The PDK used here is IHP SG13G2 with a modified .lib file: the timing, capacitance and power values were changed, while the .lef, .gds and wire RC files are unchanged. All results below are for the modified .lib, and differ from what the original PDK gives.

--- src/rtl/irq_ctrl.sv ---
// rtl/irq_ctrl.sv - bus-mapped interrupt controller with per-source edge/level mode and masking
module irq_ctrl #(
  parameter int WIDTH = 8
) (
  input  logic             wb_clk,
  input  logic             wb_rst,
  input  logic [WIDTH-1:0] irq_in,
  input  logic [31:0]      wb_dbus_adr,
  input  logic [31:0]      wb_dbus_dat,
  input  logic             wb_dbus_we,
  input  logic             cyc,
  output logic [31:0]      rdt,
  output logic             irq
);

  // Word offsets decoded from adr[4:2]
  localparam logic [2:0] SEL_STATUS  = 3'd0;
  localparam logic [2:0] SEL_ENABLE  = 3'd1;
  localparam logic [2:0] SEL_PENDING = 3'd2;
  localparam logic [2:0] SEL_MODE    = 3'd3;
  localparam logic [2:0] SEL_ID      = 3'd4;

  // Value returned by ID when nothing enabled is pending
  localparam logic [31:0] ID_NONE = 32'h8000_0000;

  logic [WIDTH-1:0] s1_q, s2_q;
  logic [WIDTH-1:0] enable_q, enable_d;
  logic [WIDTH-1:0] pending_q, pending_d;
  logic [WIDTH-1:0] mode_q, mode_d;
  logic             irq_q, irq_d;

  logic [2:0]       sel;
  logic             wr_en;
  logic             rd_en;
  logic [WIDTH-1:0] wr_data;
  logic [WIDTH-1:0] rise;
  logic [WIDTH-1:0] clr_mask;
  logic [WIDTH-1:0] active;
  logic             id_hit;
  logic [4:0]       id_idx;

  // Address and data bits outside the decoded/implemented range are intentionally ignored
  logic unused_bus_bits;
  assign unused_bus_bits = ^{wb_dbus_adr[31:5], wb_dbus_adr[1:0], wb_dbus_dat[31:WIDTH]};

  assign sel     = wb_dbus_adr[4:2];
  assign wr_en   = cyc & wb_dbus_we;
  assign rd_en   = cyc & ~wb_dbus_we;
  assign wr_data = wb_dbus_dat[WIDTH-1:0];

  // One-cycle-wide rising-edge detect on the first stage; a held-high line fires only once
  assign rise = s1_q & ~s2_q;

  // Write-one-to-clear mask, only meaningful for edge-mode bits
  assign clr_mask = (wr_en && (sel == SEL_PENDING)) ? wr_data : '0;

  // Sources that are both pending and unmasked drive irq and the ID lookup
  assign active = pending_q & enable_q;

  // Two-stage input pipeline: s1 is the sampled level, s2 its previous value
  always_ff @(posedge wb_clk or posedge wb_rst) begin
    if (wb_rst) begin
      s1_q <= '0;
      s2_q <= '0;
    end else begin
      s1_q <= irq_in;
      s2_q <= s1_q;
    end
  end

  // Pending next state: edge bits set on rise (set beats clear), level bits track s1
  always_comb begin
    pending_d = (mode_q & (rise | (pending_q & ~clr_mask)))
              | (~mode_q & s1_q);
  end

  // Configuration registers load from the bus on a qualified write
  always_comb begin
    enable_d = enable_q;
    mode_d   = mode_q;
    if (wr_en) begin
      if (sel == SEL_ENABLE) begin
        enable_d = wr_data;
      end
      if (sel == SEL_MODE) begin
        mode_d = wr_data;
      end
    end
  end

  // irq reflects the pending/enable state as it stood before this edge
  always_comb begin
    irq_d = |active;
  end

  // State registers for configuration, pending and the CPU interrupt line
  always_ff @(posedge wb_clk or posedge wb_rst) begin
    if (wb_rst) begin
      enable_q  <= '0;
      mode_q    <= '0;
      pending_q <= '0;
      irq_q     <= 1'b0;
    end else begin
      enable_q  <= enable_d;
      mode_q    <= mode_d;
      pending_q <= pending_d;
      irq_q     <= irq_d;
    end
  end

  assign irq = irq_q;

  // Lowest-numbered active source wins; scanning downward leaves the lowest hit last
  always_comb begin
    id_hit = 1'b0;
    id_idx = '0;
    for (int i = WIDTH - 1; i >= 0; i--) begin
      if (active[i]) begin
        id_hit = 1'b1;
        id_idx = 5'(i);
      end
    end
  end

  // Zero-wait-state read mux; idle, write and reset cycles return zero
  always_comb begin
    rdt = '0;
    if (!wb_rst && rd_en) begin
      case (sel)
        SEL_STATUS:  rdt = 32'(s1_q);
        SEL_ENABLE:  rdt = 32'(enable_q);
        SEL_PENDING: rdt = 32'(pending_q);
        SEL_MODE:    rdt = 32'(mode_q);
        SEL_ID:      rdt = id_hit ? {27'd0, id_idx} : ID_NONE;
        default:     rdt = '0;
      endcase
    end
  end

endmodule

--- config.mk ---
export PLATFORM = ihp-sg13g2
export DESIGN_NAME = irq_ctrl
export DESIGN_NICKNAME = d
export VERILOG_FILES = /design/src/rtl/irq_ctrl.sv
export SDC_FILE = /design/constraint.sdc
export NUM_CORES = 1
export LEC_CHECK = 0
export BUFFER_PORTS_ARGS = -buffer_cell sg13g2_buf_2
export CORE_ASPECT_RATIO = 1.75
export CORE_MARGIN = 30
export CORE_UTILIZATION = 51
export CTS_CLUSTER_DIAMETER = 120
export DETAILED_ROUTE_END_ITERATION = 10
export LIB_FILES = /design/modified/sg13g2_stdcell_typ_1p20V_25C.lib
export PLACE_DENSITY = 0.88
export SETUP_SLACK_MARGIN = 0.5
export SLEW_MARGIN = 10
export SYNTH_ARGS = -nofsm -noshare
export SYNTH_HDL_FRONTEND = slang
export SYNTH_SLANG_ARGS = --single-unit
--- constraint.sdc ---
create_clock -name wb_clk -period 4 [get_ports wb_clk]
set_input_delay 0.8 -clock wb_clk [delete_from_list [all_inputs] [get_ports wb_clk]]
set_output_delay 0.8 -clock wb_clk [all_outputs]
set_load 0.005 [all_outputs]
--- ihp-sg13g2_excerpts/config.mk ---
# Excerpt of ihp-sg13g2/config.mk
# The design's config.mk overrides what is set with ?=.
export DONT_USE_CELLS += \
sg13g2_lgcp_1 \
sg13g2_sighold \
sg13g2_slgcp_1 \
sg13g2_dfrbp_2
export IO_PLACER_V ?= Metal2
export IO_PLACER_H ?= Metal3
export MIN_ROUTING_LAYER    ?= Metal2
export MAX_ROUTING_LAYER    ?= Metal5
--- ihp-sg13g2_excerpts/tech.lef ---
# Excerpt of ihp-sg13g2/lef/sg13g2_tech.lef
LAYER Metal1
  TYPE ROUTING ;
  DIRECTION HORIZONTAL ;
  PITCH 0.42 ;
  WIDTH 0.16 ;
END Metal1
LAYER Metal2
  TYPE ROUTING ;
  DIRECTION VERTICAL ;
  PITCH 0.48 ;
  WIDTH 0.20 ;
END Metal2
LAYER Metal3
  TYPE ROUTING ;
  DIRECTION HORIZONTAL ;
  PITCH 0.42 ;
  WIDTH 0.20 ;
END Metal3
LAYER Metal4
  TYPE ROUTING ;
  DIRECTION VERTICAL ;
  PITCH 0.48 ;
  WIDTH 0.20 ;
END Metal4
LAYER Metal5
  TYPE ROUTING ;
  DIRECTION HORIZONTAL ;
  PITCH 0.42 ;
  WIDTH 0.20 ;
END Metal5
# Excerpt of ihp-sg13g2/lef/sg13g2_stdcell.lef
SITE CoreSite
  CLASS CORE ;
  SIZE 0.48 BY 3.78 ;
END CoreSite
--- ihp-sg13g2_excerpts/setRC.tcl ---
# Excerpt of ihp-sg13g2/setRC.tcl
# Resistance in kohm and capacitance in pF, per um of wire. Final timing uses extracted values instead.
set_layer_rc -layer Metal2 -resistance 2.53519E-03 -capacitance 1.69121E-04
set_layer_rc -layer Metal3 -resistance 1.54329E-03 -capacitance 1.82832E-04
set_layer_rc -layer Metal4 -resistance 6.31424E-04 -capacitance 1.66454E-04
set_layer_rc -layer Metal5 -resistance 6.84051E-04 -capacitance 8.57431E-05
set_wire_rc -signal -resistance 2.07259E-03 -capacitance 1.73072E-04
set_wire_rc -clock -resistance 2.48603E-03 -capacitance 1.44812E-04
--- ihp-sg13g2_excerpts/modified/cells.lib ---
/* modified .lib: these are not the original PDK's values */
/* An excerpt, not the whole library; the values are the modified ones that the flow read. It holds,
   for a selection of cell families, the type with the most total area after synthesis of the first
   run. Some cells of the worst setup path after layout of the first run are included. Some of that
   path's arcs have their delay table, with only the index points near the path's slews and loads.
   Where several tables fit an arc's edges, the slowest sets its delay; tables that set no delay on
   this path are left out. Further tables are examples, with their first few index points only.
   Everything else is left out. */
/* /design/modified/sg13g2_stdcell_typ_1p20V_25C.lib (modified) */
library (sg13g2_stdcell_typ_1p20V_25C) {
  delay_model : table_lookup;
  capacitive_load_unit (1,pf);
  leakage_power_unit : "1pW";
  time_unit : "1ns";
  voltage_unit : "1V";
  input_threshold_pct_fall : 50;
  input_threshold_pct_rise : 50;
  nom_voltage : 1.2;
  output_threshold_pct_fall : 50;
  output_threshold_pct_rise : 50;
  slew_lower_threshold_pct_fall : 20;
  slew_lower_threshold_pct_rise : 20;
  slew_upper_threshold_pct_fall : 80;
  slew_upper_threshold_pct_rise : 80;
  power_lut_template (POWER_7x7ds1) {
    variable_1 : input_transition_time;
    variable_2 : total_output_net_capacitance;
  }
  lu_table_template (TIMING_DELAY_7x7ds1) {
    variable_1 : input_net_transition;
    variable_2 : total_output_net_capacitance;
  }
  power_lut_template (passive_POWER_7x1ds1) {
    variable_1 : input_transition_time;
  }
  cell (sg13g2_a21o_1) {
    area : 12.7008;
    cell_leakage_power : 80.731;
    pin (X) {
      direction : "output";
      function : "((A1*A2)+B1)";
    }
    pin (A1) {
      direction : "input";
      capacitance : 0.00198383;
    }
    pin (A2) {
      direction : "input";
      capacitance : 0.00204936;
    }
    pin (B1) {
      direction : "input";
      capacitance : 0.00192109;
    }
  }
  cell (sg13g2_a22oi_1) {
    area : 10.8486;
    pin (Y) {
      direction : "output";
      function : "!((A1*A2)+(B1*B2))";
      timing () {
        related_pin : "A2";
        timing_sense : negative_unate;
        timing_type : combinational;
        when : "(A1 * B1)";
        cell_rise (TIMING_DELAY_7x7ds1) {
          index_1 ("0.0186, 0.0966");
          index_2 ("0.001, 0.0234");
          values ( \
            "0.0816506, 0.255586", \
            "0.121611, 0.300515" \
          );
        }
      }
    }
    pin (A1) {
      direction : "input";
      capacitance : 0.00226564;
    }
    pin (A2) {
      direction : "input";
      capacitance : 0.00225985;
    }
    pin (B1) {
      direction : "input";
      capacitance : 0.00221765;
    }
    pin (B2) {
      direction : "input";
      capacitance : 0.00220123;
    }
  }
  cell (sg13g2_and2_1) {
    area : 9.072;
    cell_leakage_power : 89.4465;
    pin (X) {
      direction : "output";
      function : "(A*B)";
      timing () {
        related_pin : "A";
        timing_sense : positive_unate;
        timing_type : combinational;
        cell_rise (TIMING_DELAY_7x7ds1) {
          index_1 ("0.0186, 0.0966");
          index_2 ("0.001, 0.0234, 0.039");
          values ( \
            "0.0709383, 0.144538, 0.1913", \
            "0.105381, 0.180022, 0.226703" \
          );
        }
      }
    }
    pin (A) {
      direction : "input";
      capacitance : 0.00183064;
    }
    pin (B) {
      direction : "input";
      capacitance : 0.00182601;
    }
  }
  cell (sg13g2_buf_1) {
    area : 7.2576;
    cell_leakage_power : 45.23;
    pin (X) {
      direction : "output";
      function : "A";
      timing () {
        related_pin : "A";
        timing_sense : positive_unate;
        timing_type : combinational;
        cell_rise (TIMING_DELAY_7x7ds1) {
          index_1 ("0.0186, 0.0966, 0.174");
          index_2 ("0.0234, 0.039, 0.0648");
          values ( \
            "0.0876394, 0.120757, 0.175422", \
            "0.113413, 0.146585, 0.201164", \
            "0.129792, 0.162901, 0.217572" \
          );
        }
      }
      internal_power () {
        related_pin : "A";
        rise_power (POWER_7x7ds1) {
          index_1 ("0.0186, 0.0966, 0.174");
          index_2 ("0.001, 0.0234");
          values ( \
            "0.00497155, 0.00532825", \
            "0.00473545, 0.00502783", \
            "0.0047685, 0.00498299" \
          );
        }
      }
    }
    pin (A) {
      direction : "input";
      capacitance : 0.00176544;
    }
  }
  cell (sg13g2_buf_2) {
    area : 9.072;
    pin (X) {
      direction : "output";
      function : "A";
      timing () {
        related_pin : "A";
        timing_sense : positive_unate;
        timing_type : combinational;
        cell_rise (TIMING_DELAY_7x7ds1) {
          index_1 ("0.0186, 0.0966");
          index_2 ("0.001, 0.0468");
          values ( \
            "0.0426119, 0.0959135", \
            "0.0710664, 0.125189" \
          );
        }
        cell_fall (TIMING_DELAY_7x7ds1) {
          index_1 ("0.0186, 0.0966");
          index_2 ("0.001, 0.0468");
          values ( \
            "0.0463963, 0.0931517", \
            "0.0739698, 0.121713" \
          );
        }
      }
    }
    pin (A) {
      direction : "input";
      capacitance : 0.00204302;
    }
  }
  cell (sg13g2_dfrbpq_1) {
    area : 48.9888;
    cell_leakage_power : 362.466;
    pin (Q) {
      direction : "output";
      function : "IQ";
      timing () {
        related_pin : "CLK";
        timing_sense : non_unate;
        timing_type : rising_edge;
        cell_rise (TIMING_DELAY_7x7ds1) {
          index_1 ("0.0186, 0.0966, 0.174");
          index_2 ("0.001, 0.0234, 0.039");
          values ( \
            "0.164128, 0.232634, 0.278116", \
            "0.203577, 0.272687, 0.318291", \
            "0.23053, 0.299513, 0.345105" \
          );
        }
      }
    }
    pin (CLK) {
      direction : "input";
      capacitance : 0.00254811;
      internal_power () {
        rise_power (passive_POWER_7x1ds1) {
          index_1 ("0.0186, 0.0966, 0.174");
          values ( \
            "0.0104945, 0.0101275, 0.0101526" \
          );
        }
      }
    }
    pin (D) {
      direction : "input";
      capacitance : 0.00130605;
    }
    pin (RESET_B) {
      direction : "input";
      capacitance : 0.00467973;
    }
    ff (IQ,IQN) {
      clear : "RESET_B'";
      clocked_on : "CLK";
      next_state : "D";
    }
  }
  cell (sg13g2_inv_1) {
    area : 5.4432;
    cell_leakage_power : 26.4613;
    pin (Y) {
      direction : "output";
      function : "!(A)";
      timing () {
        related_pin : "A";
        timing_sense : negative_unate;
        timing_type : combinational;
        cell_rise (TIMING_DELAY_7x7ds1) {
          index_1 ("0.0186, 0.0966");
          index_2 ("0.001, 0.0234, 0.039");
          values ( \
            "0.0257059, 0.106121, 0.160171", \
            "0.0497917, 0.159224, 0.215427" \
          );
        }
      }
    }
    pin (A) {
      direction : "input";
      capacitance : 0.0026954;
    }
  }
  cell (sg13g2_mux2_1) {
    area : 18.144;
    cell_leakage_power : 120.706;
    pin (X) {
      direction : "output";
      function : "(!S*A0)+(S*A1)";
      timing () {
        related_pin : "S";
        timing_sense : negative_unate;
        timing_type : combinational;
        when : "(A0 * !A1)";
        cell_fall (TIMING_DELAY_7x7ds1) {
          index_1 ("0.0186, 0.0966, 0.174");
          index_2 ("0.001, 0.0234, 0.039");
          values ( \
            "0.152468, 0.225152, 0.264892", \
            "0.189191, 0.261797, 0.301671", \
            "0.212593, 0.285068, 0.325106" \
          );
        }
      }
      internal_power () {
        related_pin : "S";
        rise_power (POWER_7x7ds1) {
          index_1 ("0.0186, 0.0966, 0.174");
          index_2 ("0.001, 0.0234, 0.039");
          values ( \
            "0.0122536, 0.0127674, 0.0128046", \
            "0.0121303, 0.0126181, 0.0126969", \
            "0.0120882, 0.0124804, 0.0125635" \
          );
        }
      }
    }
    pin (A0) {
      direction : "input";
      capacitance : 0.002002;
    }
    pin (A1) {
      direction : "input";
      capacitance : 0.00207692;
    }
    pin (S) {
      direction : "input";
      capacitance : 0.00363622;
    }
  }
  cell (sg13g2_nand2_1) {
    area : 7.2576;
    cell_leakage_power : 44.6851;
    pin (Y) {
      direction : "output";
      function : "!(A*B)";
      timing () {
        related_pin : "A";
        timing_sense : negative_unate;
        timing_type : combinational;
        cell_rise (TIMING_DELAY_7x7ds1) {
          index_1 ("0.0186, 0.0966, 0.174");
          index_2 ("0.001, 0.0234");
          values ( \
            "0.0265801, 0.101627", \
            "0.0511356, 0.15153", \
            "0.0633898, 0.19107" \
          );
        }
      }
    }
    pin (A) {
      direction : "input";
      capacitance : 0.00265506;
    }
    pin (B) {
      direction : "input";
      capacitance : 0.00273987;
    }
  }
  cell (sg13g2_nor2_1) {
    area : 7.2576;
    cell_leakage_power : 63.8511;
    pin (Y) {
      direction : "output";
      function : "!(A+B)";
      timing () {
        related_pin : "B";
        timing_sense : negative_unate;
        timing_type : combinational;
        cell_fall (TIMING_DELAY_7x7ds1) {
          index_1 ("0.0186, 0.0966, 0.174, 0.3294");
          index_2 ("0.001, 0.0234, 0.039");
          values ( \
            "0.0197448, 0.0663665, 0.0973899", \
            "0.0388768, 0.107803, 0.141472", \
            "0.0490892, 0.138741, 0.178369", \
            "0.0619823, 0.185003, 0.236075" \
          );
        }
      }
    }
    pin (A) {
      direction : "input";
      capacitance : 0.0022501;
    }
    pin (B) {
      direction : "input";
      capacitance : 0.0021601;
    }
  }
  cell (sg13g2_o21ai_1) {
    area : 9.072;
    cell_leakage_power : 58.2544;
    pin (Y) {
      direction : "output";
      function : "!((A1+A2)*B1)";
      timing () {
        related_pin : "A1";
        timing_sense : negative_unate;
        timing_type : combinational;
        cell_rise (TIMING_DELAY_7x7ds1) {
          index_1 ("0.0186, 0.0966, 0.174");
          index_2 ("0.001, 0.0234");
          values ( \
            "0.0761993, 0.254935", \
            "0.108697, 0.291876", \
            "0.129828, 0.323492" \
          );
        }
      }
    }
    pin (A1) {
      direction : "input";
      capacitance : 0.00276467;
    }
    pin (A2) {
      direction : "input";
      capacitance : 0.00273929;
    }
    pin (B1) {
      direction : "input";
      capacitance : 0.0026319;
    }
  }
  cell (sg13g2_tielo) {
    area : 7.2576;
    cell_leakage_power : 31.8164;
    pin (L_LO) {
      direction : "output";
      function : "0";
    }
  }
}
The following results are with the modified .lib, not the original.
**Word level (Yosys, flattened, before mapping)**

Index checks and enable logic that the tools add are counted.

- Equal/unequal tests: 4
- Multiplexer cells: 20
- Bitwise operators: 13
- Reductions and logical operators: 7

Operator list:

| kind | count |
|---|---|
| 32-bit case mux with 5 select lines | 1 |
| 32-bit 2-to-1 mux | 2 |
| 8-bit bitwise AND | 5 |
| 5-bit 2-to-1 mux | 7 |
| 8-bit NOT | 3 |
| 8-bit bitwise OR | 2 |
| 1-bit 2-to-1 mux | 8 |
| 8-bit 2-to-1 mux | 1 |
| 8-bit OR reduction | 1 |
| 3-bit by 2-bit equality test with 1-bit output (second input constant) | 2 |
| 2-bit AND reduction | 2 |
| 3-bit by 1-bit equality test with 1-bit output (second input constant) | 1 |
| 3-bit equality test (second input constant) | 1 |
| 3-bit zero test | 1 |
| 3-bit 2-to-1 mux | 1 |
| 1-bit bitwise AND | 2 |
| 1-bit logical AND | 2 |
| 1-bit zero test | 1 |
| 1-bit NOT | 1 |

- Bits in registers: 41
- Bits of input ports: 76
- Output and inout bits: 33
- Logic and storage cells: 50

**Depth between registers and ports, before layout**

Gate-level depths: netlist of the first run.

- Depth in word-level cells: 12
- Depth in mapped cells: 5
- Mapped depth without buffers: 4

**Least setup slack after synthesis of the first run**

No wires, ideal clock.

- Path kind: input to output
- Start: input wb_dbus_adr[3]
- End: output rdt[2]
- Arrival: 1.325 ns
- Data required time: 3.200 ns
- Path slack: 1.875 ns
- Cell stages on the path: 5
- Buffers on the path: 1
- Path through: buf_4 nor2_1 and3_1 nand4_1 o21ai_1

- Longest elaborated chain between the ends: 3
- Elaborated cells on any way between the ends: 7
- Those cells by class: eq/ne (4); mux (2); reduce/logical (1)

RTL lines:

| element | line | source |
|---|---|---|
| start, declared | 8 | `input logic [31:0] wb_dbus_adr,` |
| 3-bit equality test, or another cell as far along | 129 | `case (sel)` |
| 32-bit case mux with 5 select lines (*) | 129 |  |
| 32-bit 2-to-1 mux (*) | 128 | `if (!wb_rst && rd_en) begin` |
| end, declared | 12 | `output logic [31:0] rdt,` |

Mark *: on every way between the ends. The rest lies on a longest branch, timed or not.

**Worst setup path in the final report of the first run**

- Start: input wb_dbus_adr[3]
- End: output rdt[3]

The elaborated chain is that of the path after synthesis.

**Use of the excerpt's cells after synthesis of the first run**

Cells by type:

| library cell | count | area of all instances (µm²) |
|---|---|---|
| dfrbpq_1 | 41 | 2008.5 |
| mux2_1 | 26 | 471.7 |
| buf_1 | 23 | 166.9 |
| nand2_1 | 23 | 166.9 |
| a21o_1 | 9 | 114.3 |
| a22oi_1 | 9 | 97.6 |
| nor2_1 | 8 | 58.1 |
| and2_1 | 3 | 27.2 |
| buf_2 | 3 | 27.2 |
| o21ai_1 | 3 | 27.2 |
| inv_1 | 2 | 10.9 |
| tielo | 1 | 7.3 |
| other types (12) | 29 | 391.9 |
| all cells | 180 | 3575.8 |

**Cell delays on the worst setup path of the routed design of the first run**

Loads are pin plus wire capacitance. Wire resistance can move a delay away from a plain table lookup.

- Path kind: input to output
- Arrival at the input port: 0.8000 ns

Arcs:

| library cell | timing arc | edges | input wire delay (ns) | input transition (ns) | load (pF) | arc delay (ns) | arrival at the output (ns) |
|---|---|---|---|---|---|---|---|
| buf_2 | A to X | rise to rise | 0.0001 | 0.0001 | 0.0284 | 0.0673 | 0.8674 |
| buf_1 | A to X | rise to rise | 0.0006 | 0.0507 | 0.0472 | 0.1482 | 1.0161 |
| buf_1 | A to X | rise to rise | 0.0006 | 0.1497 | 0.0321 | 0.1428 | 1.1596 |
| mux2_1 | S to X | rise to fall | 0.0003 | 0.1040 | 0.0031 | 0.1983 | 1.3583 |
| a22oi_1 | A2 to Y | fall to rise | 0.0000 | 0.0400 | 0.0037 | 0.1141 | 1.4724 |
| nor2_1 | B to Y | rise to fall | 0.0000 | 0.0979 | 0.0050 | 0.0514 | 1.5238 |
| buf_2 | A to X | fall to fall | 0.0000 | 0.0454 | 0.0100 | 0.0651 | 1.5890 |

- Arrival: 1.5891 ns
- Data required time: 3.2000 ns
- Path slack: 1.6109 ns

The following results are with the modified .lib, not the original.
==> results.md, run 1 <==
* Number of failing setup endpoints in the final timing report at 0
* Sw Pwr at 168 uW
* Number of I/O pins at 109
* Cell Int Power at 751 uW
* Avg Inst Size Synth at 19.9 um^2
* Clock tree from TritonCTS: built
* Share of the synthesized area in compound gates (AO/OA/AOI/OAI) at 9.63%
* Setup repair after global routing missed its margin: false
* Combinational cell fraction of total power at 13.5%
* Number of CTS-inserted buffers at 9
* Largest net degree at the start of global routing at 9
* Kind of cell adding the most delay to the critical path: buffers and inverters
* Setup crit start kind: input port
* Yosys Warn Count at 1
* Post-route standard cell area excluding fillers at 0.00405 mm^2
* Area of the mapped netlist at 0.00358 mm^2
* Tightest slew margin relative to the limit at 71.1%
* H-Tree Level Count at 3
* Drt total wl at 7140 um
* Count of vias placed by the detailed router at 1,379
* Highest-delay cell along the critical path: mux2_1
* Final critical path time including I/O delays and setup at 2.39 ns
* Vias per std cell at 5.94
* Minimum hold slack at 0.224 ns
* Setup skew after layout at 0.00285 ns
* Fin. Hold Viols at 0
* Num Clock Sinks at 41
* Multi-input gate area at 0.00134 mm^2
* Global route overflow at 0
* Placer Congestion at 0.523
* Ordered list of cells on the worst path: buf_2 > buf_1 > buf_1 > mux2_1 > a22oi_1 > nor2_1 > buf_2
* Largest family of logic cells by synthesized area: multiplexers
* Distinct cell type count of the synthesized netlist at 24
* Number of rows in the core area at 29
* FF+latch count, synth at 41
* Metal2 Routed Length at 4270 um
* Routed length per placed instance at 30.8 um
* Maxcap violations at 0
* Area used by sequential logic in the layout at 0.00201 mm^2
* Mux cell area share after synthesis at 16.4%
* Hold buffer count at cts at 0
* Overall die height at 171 um
* Highest net fanout along the worst path at 8
* Clock insertion delay at the later pin of the skew report at 0.16 ns
* Placement-stage worst setup slack at 1.62 ns
* Final Core Density at 58.8%
* Total of fill cells in the finished design at 398
* Final routed DRC violation total at 0
* All-Layer GR Usage at 4.79%
* Number of nets still failing antenna checks after routing at 0
* DRT iter0 DRCs at 133
* Number of max-slew violations in the final report at 0
* Well Taps at 0
* Share of the yosys chip area belonging to registers at 56.2%
* Post-CTS setup repair buffer count at 0
* Post-layout worst setup margin at 1.61 ns
* Areal power density over the cells at 227 mW/mm^2
* Post-Place Cell Area at 0.00388 mm^2
* Hold WC Path Type: reg -> reg
* Seq pwr share at 68.4%
* Die W at 123 um
* Number of standard cells after synthesis at 180
* Lkg Pwr at 0.107 uW
* Initial core utilization at 51.9%
* Maximum clock frequency at 0.419 GHz
* Final TNS setup at 0 ns
* Diodes inserted at 0
* Max incr delay on CP at 0.20 ns
* Xor and xnor area share after synthesis at 0%
* Switching share of power at 18.3%
* Type of the worst setup path: in -> out
* CTS Root Cell: buf_4
* Result of the run: finished, final reports clean
* Area Growth Syn to Fin at 13.3%
* Via count of the first global-routing pass at 1,458
* Layout cell share with drive strength beyond 1 at 19.0%
* Period utilisation layout at 59.7%
* Clk network pwr share at 18.1%
* IR drop worst, VDD at 1.13 mV
* Dpl hpwl at 5750 um
* Area of the core region at 0.00689 mm^2
* Worst Path Required at 3.20 ns
* Pins over their fanout limit at 0
* Number of antenna violations at the first check in global routing at 0
* WP data arrival at 1.59 ns
* Full die area at 0.0211 mm^2
* Quantity of gates resized following cts at 0
* Port buffer count at 32
* Wire length of the first global-routing pass at 10,700 um
* DR WL Metal4 at 162 um
* Buffering stage count on the worst path with inverters included at 4
* Max Root-Sink Buffers at 2
* Final layout net count at 303
* Share of synthesized cell area in and, or, nand and nor gates at 11.5%
* Worst slew pin tran at 0.724 ns
* Total length of routed Metal3 wires at 2710 um
* Pre-Repair DR Iteration Count at 4
* Crit end category: output port
* Clock-pin slew of the registers on the worst-case setup and hold paths at 0.03 ns
==> flip-flops by register name, summed over array words and instances, names as in the netlist <==
signal	cells
mode_q	8
s2_q	8
enable_q	8
s1_q	8
pending_q	8
irq	1
==> power by group through the flow <==
stage	clock (uW)	combinational (uW)	sequential (uW)
4_1_cts	171	122	628
3_5_place_dp	0	121	632
5_1_grt	188	135	634
6_report	167	124	628
3_3_place_gp	0	116	631
2_1_floorplan	0	97.4	620
==> placed cells by master (no fill, tap or decap), drive strengths merged <==
| master | Yosys | routed |
|---|---|---|
| mux4 | 3 | 3 |
| a22oi | 9 | 9 |
| nand2 | 23 | 23 |
| nand4 | 4 | 4 |
| nor2 | 10 | 10 |
| o21ai | 3 | 3 |
| inv | 2 | 9 |
| and2 | 3 | 3 |
| a21o | 9 | 9 |
| and4 | 1 | 1 |
| a21oi | 10 | 10 |
| nand3 | 1 | 1 |
| nand3b | 2 | 2 |
| nand2b | 2 | 2 |
| a221oi | 1 | 1 |
| dfrbpq | 41 | 41 |
| tielo | 1 | 23 |
| mux2 | 26 | 26 |
| and3 | 1 | 1 |
| buf | 27 | 50 |
| nor2b | 1 | 1 |
==> per-layer routing <==
metal   up-vias  share of wire, %  global-route usage, %
Metal4        0               2.3                      0
Metal2      623                60                   14.2
Metal1      726                 -                      -
Metal3       30                38                   6.04
Metal5        -                 0                      0
==> stage by stage <==
step | power, uW | cells
floorplan | 717 | 202
global placement | 747 | 216
detailed placement | 754 | 216
CTS | 922 | 232
global route | 957 | 232
finish | 919 | 232
==> layout make-up <==
| type | count | share of cell area, % |
|---|---|---|
| clock inverter | 7 | 0.940 |
| sequential | 41 | 49.6 |
| clock buffer | 9 | 3.22 |
| inverter | 2 | 0.269 |
| multi-input combinational | 109 | 33.1 |
| tie | 23 | 4.12 |
| timing repair buffer | 41 | 8.78 |
==> Yosys cell counts <==
| cell type | number | area, um^2 |
|---|---|---|
| a21o_1 | 9 | 114 |
| a21oi_1 | 10 | 90.7 |
| a221oi_1 | 1 | 14.5 |
| a22oi_1 | 9 | 97.6 |
| and2_1 | 3 | 27.2 |
| and3_1 | 1 | 12.7 |
| and4_1 | 1 | 14.5 |
| buf_1 | 23 | 167 |
| buf_2 | 3 | 27.2 |
| buf_4 | 1 | 14.5 |
| dfrbpq_1 | 41 | 2010 |
| inv_1 | 2 | 10.9 |
| mux2_1 | 26 | 472 |
| mux4_1 | 3 | 114 |
| nand2_1 | 23 | 167 |
| nand2b_1 | 2 | 18.1 |
| nand3_1 | 1 | 9.07 |
| nand3b_1 | 2 | 25.4 |
| nand4_1 | 4 | 43.5 |
| nor2_1 | 8 | 58.1 |
| nor2_2 | 2 | 21.8 |
| nor2b_2 | 1 | 12.7 |
| o21ai_1 | 3 | 27.2 |
| tielo | 1 | 7.26 |
==> cells by family after synthesis <==
| group | after synthesis |
|---|---|
| flip-flops | 41 |
| other | 1 |
| AND/OR/NAND/NOR | 48 |
| buffers and inverters | 29 |
| AO/OA/AOI/OAI | 32 |
| multiplexers | 29 |
==> worst paths after layout <==
path,startpoint,to,slack (ns),depth (start not counted)
setup / recovery,wb_dbus_adr[3],rdt[3],1.61,7
hold / removal,s1_q[0],s2_q[0],0.22,0
setup reg to reg,pending_q[5],irq,3.21,3
hold reg to reg,s1_q[0],s2_q[0],0.22,0
max in group asynchronous,wb_rst,enable_q[6],2.41,6
min in group asynchronous,wb_rst,s1_q[0],0.92,2
Power figures use the tool's default switching activity.
==> inputs of run 2 (changes only) <==
CORE_UTILIZATION = 47   (was 51)
PLACE_DENSITY = 0.82   (was 0.88)
clock period = 2.4 ns   (was 4 ns; I/O delays follow)
The following results are with the modified .lib, not the original.
==> run 2 against run 1 <==
  * Global-route usage shrank 0.088 points
  * Flip-flop and latch count is the same
  * Count of clock-buffer cells in the layout is the same
  * Power grew 67%
  * Final area grew 0.18%
  * Final cell count grew 0.43%
  * Die area grew 4.9%
  * Combinational power grew 65%
  * Utilization shrank 4.0 points
  * Via count grew 1.3%
  * Largest power group unchanged
==> results.md, run 2 (synthesis results as in run 1) <==
* Areal power density over the cells at 377 mW/mm^2
* IR drop worst, VDD at 5.85 mV
* Setup slack, reg-to-reg at 1.63 ns
* Setup skew after layout at 0.00558 ns
* Worst hold path stage count at 0
* Port buffer count at 32
* Buffering stage count on the worst path with inverters included at 4
* Kind of cell adding the most delay to the critical path: buffers and inverters
* Clock insertion delay at the later pin of the skew report at 0.16 ns
* CTS Root Cell: buf_4
* Number of max-slew violations in the final report at 0
* Number of antenna violations at the first check in global routing at 0
* Overall die height at 175 um
* Global route overflow at 0
* Final TNS setup at 0 ns
* Minimum hold slack at 0.228 ns
* Initial core utilization at 48.3%
* Highest net fanout along the worst path at 8
* Via count of the first global-routing pass at 1,516
* Tightest slew margin relative to the limit at 87.4%
* Dpl hpwl at 5770 um
* Count of vias placed by the detailed router at 1,397
* Wire length of the first global-routing pass at 10,900 um
* Number of failing setup endpoints in the final timing report at 0
* Max incr delay on CP at 0.29 ns
* Full die area at 0.0221 mm^2
* Die W at 126 um
* Lkg Pwr at 0.127 uW
* Number of CTS-inserted buffers at 9
* Area of the core region at 0.00740 mm^2
* Startpoint of the worst hold path: s1_q[4]
* Placer Congestion at 0.548
* Type of the worst setup path: in -> out
* WP data arrival at 1.33 ns
* Worst Path Required at 1.92 ns
* Highest-delay cell along the critical path: mux4_1
* Num Clock Sinks at 41
* Layout cell share with drive strength beyond 1 at 18.9%
* Hold worst-path end: s2_q[4]
* Final Core Density at 54.8%
* Number of cells traversed by the worst register-to-register path at 3
* Drt total wl at 7170 um
* Area Growth Syn to Fin at 13.5%
* Worst R2R Start: pending_q[5]
* Number of I/O pins at 109
* Max Root-Sink Buffers at 2
* Maximum clock frequency at 0.551 GHz
* Worst slew pin tran at 0.315 ns
* Maxcap violations at 0
* Final critical path time including I/O delays and setup at 1.81 ns
* Post-CTS setup repair buffer count at 0
* Pre-Repair DR Iteration Count at 4
* Hold buffer count at cts at 0
* Final layout net count at 304
* Setup repair after global routing missed its margin: false
* Number of rows in the core area at 30
* Diodes inserted at 0
* Fin. Hold Viols at 0
* DRT iter0 DRCs at 76
* Final routed DRC violation total at 0
* Pins over their fanout limit at 0
* H-Tree Level Count at 3
* Period utilisation layout at 75.6%
* Result of the run: finished, final reports clean
* Worst reg2reg endpoint: irq
* Largest net degree at the start of global routing at 9
* Clock-pin slew of the registers on the worst-case setup and hold paths at 0.03 ns
* Clock tree from TritonCTS: built
* All-Layer GR Usage at 4.70%
* Setup crit start kind: input port
* Crit end category: output port
* Most frequent standard cell in the layout excluding fill and tap cells: dfrbpq_1
* Quantity of gates resized following cts at 0
* Most used cells in the layout excluding fill and tap cells: 41 x dfrbpq_1, 32 x buf_2, 26 x mux2_1
* Number of nets still failing antenna checks after routing at 0
* Hold WC Path Type: reg -> reg
* Well Taps at 0
* Vias per std cell at 6.00
* Routed length per placed instance at 30.8 um
* Ordered list of cells on the worst path: buf_2 > buf_1 > buf_1 > mux4_1 > nand2b_1 > a21oi_1 > buf_2
[run 2: changes by cell type in the layout (fill, tap and decap cells not counted)]
cell   before  now
buf_1       9   10
[run 2: power by group]
part	switching (uW)	internal (uW)
logic	76.7	127
clock network	148	131
registers	54.9	993
[run 2: worst max path at each step]
stage                               from     endpoint  slack, ns  depth (start not counted)
after floorplan                   wb_rst  enable_q[0]       0.87                          1
after global placement    wb_dbus_adr[3]       rdt[1]       0.61                          7
after detailed placement  wb_dbus_adr[3]       rdt[1]       0.59                          7
after CTS                 wb_dbus_adr[3]       rdt[1]       0.59                          7
after global routing      wb_dbus_adr[3]       rdt[1]       0.50                          7
final                     wb_dbus_adr[3]       rdt[1]       0.59                          7
[run 2: layer usage]
layer   wire length [um]  GRT usage, %  share of wire [%]
Metal2              3830          12.3                 53
Metal5                 0             0                  0
Metal3              3190          7.07                 45
Metal4               143             0                2.0
[run 2: worst register-to-register path, stage by stage, from the launching register on]
cell and delay [ns]:
dfrbpq_1 0.22, a22oi_1 0.17, and2_1 0.16, nand4_1 0.10
[run 2: final cells by class]
| type | count | area, um^2 |
|---|---|---|
| fillers | 413 | 3340 |
| repair buffers | 42 | 363 |
| clock inverters | 7 | 38.1 |
| inverters | 2 | 10.9 |
| flip-flops and latches | 41 | 2010 |
| tie cells | 23 | 167 |
| multi-input cells | 109 | 1340 |
| clock buffers | 9 | 131 |
[run 2: through the flow]
stage	cell area [um^2]	std cells	power, uW	setup WS [ns]
after floorplan	3740	202	1200	0.868
after global placement	3890	217	1250	0.610
after detailed placement	3890	217	1260	0.594
after CTS	4060	233	1530	0.589
after global routing	4060	233	1600	0.504
final	4060	233	1530	0.586
==> inputs of run 3 (changes only) <==
ABC_AREA = 1   (was default)
CORE_UTILIZATION = 43   (was 47)
PLACE_DENSITY = 0.79   (was 0.82)
clock period = 1.5 ns   (was 2.4 ns; I/O delays follow)
The following results are with the modified .lib, not the original.
==> run 3 against run 2 <==
  * Worst hold slack worse by 0.016 ns
  * Final cell count rose by 33%
  * First-iteration DRC count down 2.6%
  * Utilization is 1.5 points higher
  * Synthesized area grew 0.30%
  * Combinational power up 93%
  * Sequential share of layout area decreased by 4.9 points
  * Synthesized cell count up 28%
  * Power grew 64%
  * Clock skew fell by 0.0031 ns
  * Clock power is 60% higher
  * Wire length rose by 6.9%
  * Highest routed layer is now Metal5
==> results.md, run 3 <==
* Result of the run: finished, final reports clean
* Dpl hpwl at 5880 um
* Maxcap violations at 0
* Num Clock Sinks at 41
* Worst R2R Start: enable_q[4]
* Top cells by area in the synthesized netlist: dfrbpq_1 56%, a22oi_1 6.1%, nor2_1 5.3%, a21oi_1 5.1%, buf_1 4.9%
* Avg Inst Size Synth at 15.5 um^2
* Routed length per placed instance at 24.8 um
* Area of the core region at 0.00804 mm^2
* Synth area leader: dfrbpq_1
* WP data arrival at 0.88 ns
* Diodes inserted at 0
* Yosys Warn Count at 1
* Multi-input gate area at 0.00129 mm^2
* Share of the synthesized area in compound gates (AO/OA/AOI/OAI) at 12.4%
* Fin. Hold Viols at 0
* Setup repair after global routing missed its margin: true
* Wire length of the first global-routing pass at 11,400 um
* Number of failing setup endpoints in the final timing report at 0
* Largest net degree at the start of global routing at 9
* All-Layer GR Usage at 4.60%
* Area Growth Syn to Fin at 26.2%
* Final routed DRC violation total at 0
* FF+latch count, synth at 41
* Largest family of logic cells by synthesized area: simple AND/OR/NAND/NOR gates
* IR drop worst, VDD at 3.68 mV
* Metal4 Resource Use GR at 0%
* Share of synthesized cell area in and, or, nand and nor gates at 20.9%
* Sw Pwr at 494 uW
* Area of the mapped netlist at 0.00359 mm^2
* Number of placed instances, taps included at 276
* Leading cell types by count after synthesis: 41 x dfrbpq_1, 29 x inv_1, 26 x nor2_1
* Setup crit start kind: input port
* Maximum clock frequency at 0.846 GHz
* Number of rows in the core area at 31
* Pre-Repair DR Iteration Count at 4
* Switching share of power at 19.7%
* Placer Congestion at 0.523
* DRT iter0 DRCs at 74
* Port buffer count at 32
* Full die area at 0.0233 mm^2
* Number of CTS-inserted buffers at 9
* Number of max-slew violations in the final report at 0
* Layout cell share with drive strength beyond 1 at 29.8%
* Area used by sequential logic in the layout at 0.00202 mm^2
* Drt total wl at 7660 um
* Final TNS setup at 0 ns
* Number of nets still failing antenna checks after routing at 0
* Hold WC Path Type: in -> reg
* Lkg Pwr at 0.137 uW
* Die W at 129 um
* Number of standard cells after synthesis at 231
* Number of cells traversed by the worst register-to-register path at 6
* Vias per std cell at 5.45
* Most used cells in the layout excluding fill and tap cells: 39 x buf_2, 35 x dfrbpq_1, 29 x inv_1
* Clock insertion delay at the later pin of the skew report at 0.16 ns
* Xor and xnor area share after synthesis at 0%
* Count of vias placed by the detailed router at 1,684
* Max Root-Sink Buffers at 2
* Highest net fanout along the worst path at 6
* Combinational cell fraction of total power at 15.7%
* Top FF cell, synth: dfrbpq_1
* Clk network pwr share at 17.8%
* Global-route track usage on Metal3 at 7.02%
* Metal2 global-route usage at 11.8%
* Highest-delay cell along the critical path: a21oi_2
* Clock-pin slew of the registers on the worst-case setup and hold paths at 0.03 ns
* Areal power density over the cells at 553 mW/mm^2
* Worst Path Required at 1.20 ns
* Via count of the first global-routing pass at 1,741
* Initial core utilization at 44.6%
* Final critical path time including I/O delays and setup at 1.18 ns
* Global route overflow at 0
* Share of the synthesized area in the top cell type at 56.0%
* H-Tree Level Count at 3
* CTS Root Cell: buf_4
* Max incr delay on CP at 0.13 ns
* Seq pwr share at 66.5%
* Tightest slew margin relative to the limit at 92.9%
* Critical Path Most Common Cell: buf_2
* Overall die height at 181 um
* Worst hold path stage count at 1
* Startpoint of the worst hold path: irq_in[2]
* Mux cell area share after synthesis at 0%
* Total of fill cells in the finished design at 442
* Crit end category: output port
* Number of antenna violations at the first check in global routing at 0
* Pins over their fanout limit at 0
* Hold buffer count at cts at 0
* Number of I/O pins at 109
* Type of the worst setup path: in -> out
* Distinct cell type count of the synthesized netlist at 23
* Library cell with the highest instance count after synthesis: dfrbpq_1
* Clock tree from TritonCTS: built
* Final layout net count at 380
* Most frequent standard cell in the layout excluding fill and tap cells: buf_2
* Cell Int Power at 2010 uW
* Setup slack, reg-to-reg at 0.68 ns
* Worst slew pin tran at 0.178 ns
* Most congested layer reported by global routing: Metal2
* Worst reg2reg endpoint: irq
* Share of the yosys chip area belonging to registers at 56.0%
* Period utilisation layout at 78.8%
* Well Taps at 0
* Hold worst-path end: s1_q[2]
* Setup skew after layout at 0.00252 ns
* Post-route non-filler standard cell count at 309
* Ordered list of cells on the worst path: buf_8 > inv_8 > nor3_2 > buf_2 > a22oi_1 > a21oi_2 > buf_2
run 3: cell count changes in the layout (fill, tap and decap cells not counted), moves of 9 or more:
cell     delta
a21o_1      -9
a22oi_1    +11
buf_1      +12
inv_1      +20
mux2_1     -26
nor2_1     +15
nor2b_1     +9
run 3: through the flow:
| step | total power (uW) | util [%] | hold WS (ns) | worst slack (ns) | cell area [um^2] |
|---|---|---|---|---|---|
| 2_1_floorplan | 1890 | - | 0.207 | 0.470 | 3820 |
| 6_report | 2500 | 56.3 | 0.212 | 0.318 | 4530 |
| 4_1_cts | 2480 | 55.0 | 0.204 | 0.320 | 4430 |
| 3_3_place_gp | 1980 | 50.1 | 0.219 | 0.204 | 4030 |
| 5_1_grt | 2610 | 56.3 | 0.190 | 0.243 | 4530 |
| 3_5_place_dp | 1990 | 50.1 | 0.222 | 0.209 | 4030 |
run 3: how the worst max path moves through the flow:
stage | start | endpoint | slack, ns | depth (start not counted)
2_1_floorplan | wb_dbus_adr[3] | rdt[2] | 0.47 | 6
5_1_grt | enable_q[7] | rdt[0] | 0.24 | 11
3_5_place_dp | wb_dbus_adr[2] | rdt[3] | 0.21 | 7
4_1_cts | pending_q[6] | rdt[0] | 0.32 | 12
3_3_place_gp | wb_dbus_adr[2] | rdt[3] | 0.20 | 7
6_report | wb_dbus_adr[3] | rdt[3] | 0.32 | 7
run 3: cell type report:
| cell class | count | area share [%] |
|---|---|---|
| Clock buffer | 9 | 2.89 |
| Clock inverter | 7 | 0.842 |
| Inverter | 30 | 5.17 |
| Multi-Input combinational cell | 133 | 28.6 |
| Sequential cell | 41 | 44.6 |
| Tie cell | 23 | 3.69 |
| Timing Repair Buffer | 66 | 14.2 |
run 3: logic make-up after synthesis:
kind of cell / count (synthesis)
AND/OR/NAND/NOR: 88
flip-flops: 41
buffers and inverters: 56
other: 1
AO/OA/AOI/OAI: 45
run 3: timing repair:
action / CTS / global route
gates resized for setup: 30 / 11
endpoints found under the hold margin: 0 / 0
setup endpoints to repair: 17 / 16
pin swaps: 8 / 8
setup buffers: 9 / 8
run 3: routing by layer:
layer / vias to the layer above / wire length (um)
Metal1: 891 / -
Metal2: 757 / 4300
Metal3: 34 / 3200
Metal4: 2 / 151
Metal5: - / 11
run 3: critical path: cells and delay by family:
kind | cells | cell delay [ns]
compound gates | 2 | 0.24
buf+inv | 4 | 0.24
simple gates | 1 | 0.09
run 3: power groups by stage:
stage	sequential (uW)	combinational [uW]	clock [uW]
2_1_floorplan	1640	256	0
3_3_place_gp	1650	323	0
3_5_place_dp	1660	330	0
4_1_cts	1660	366	458
5_1_grt	1680	439	496
6_report	1670	393	447
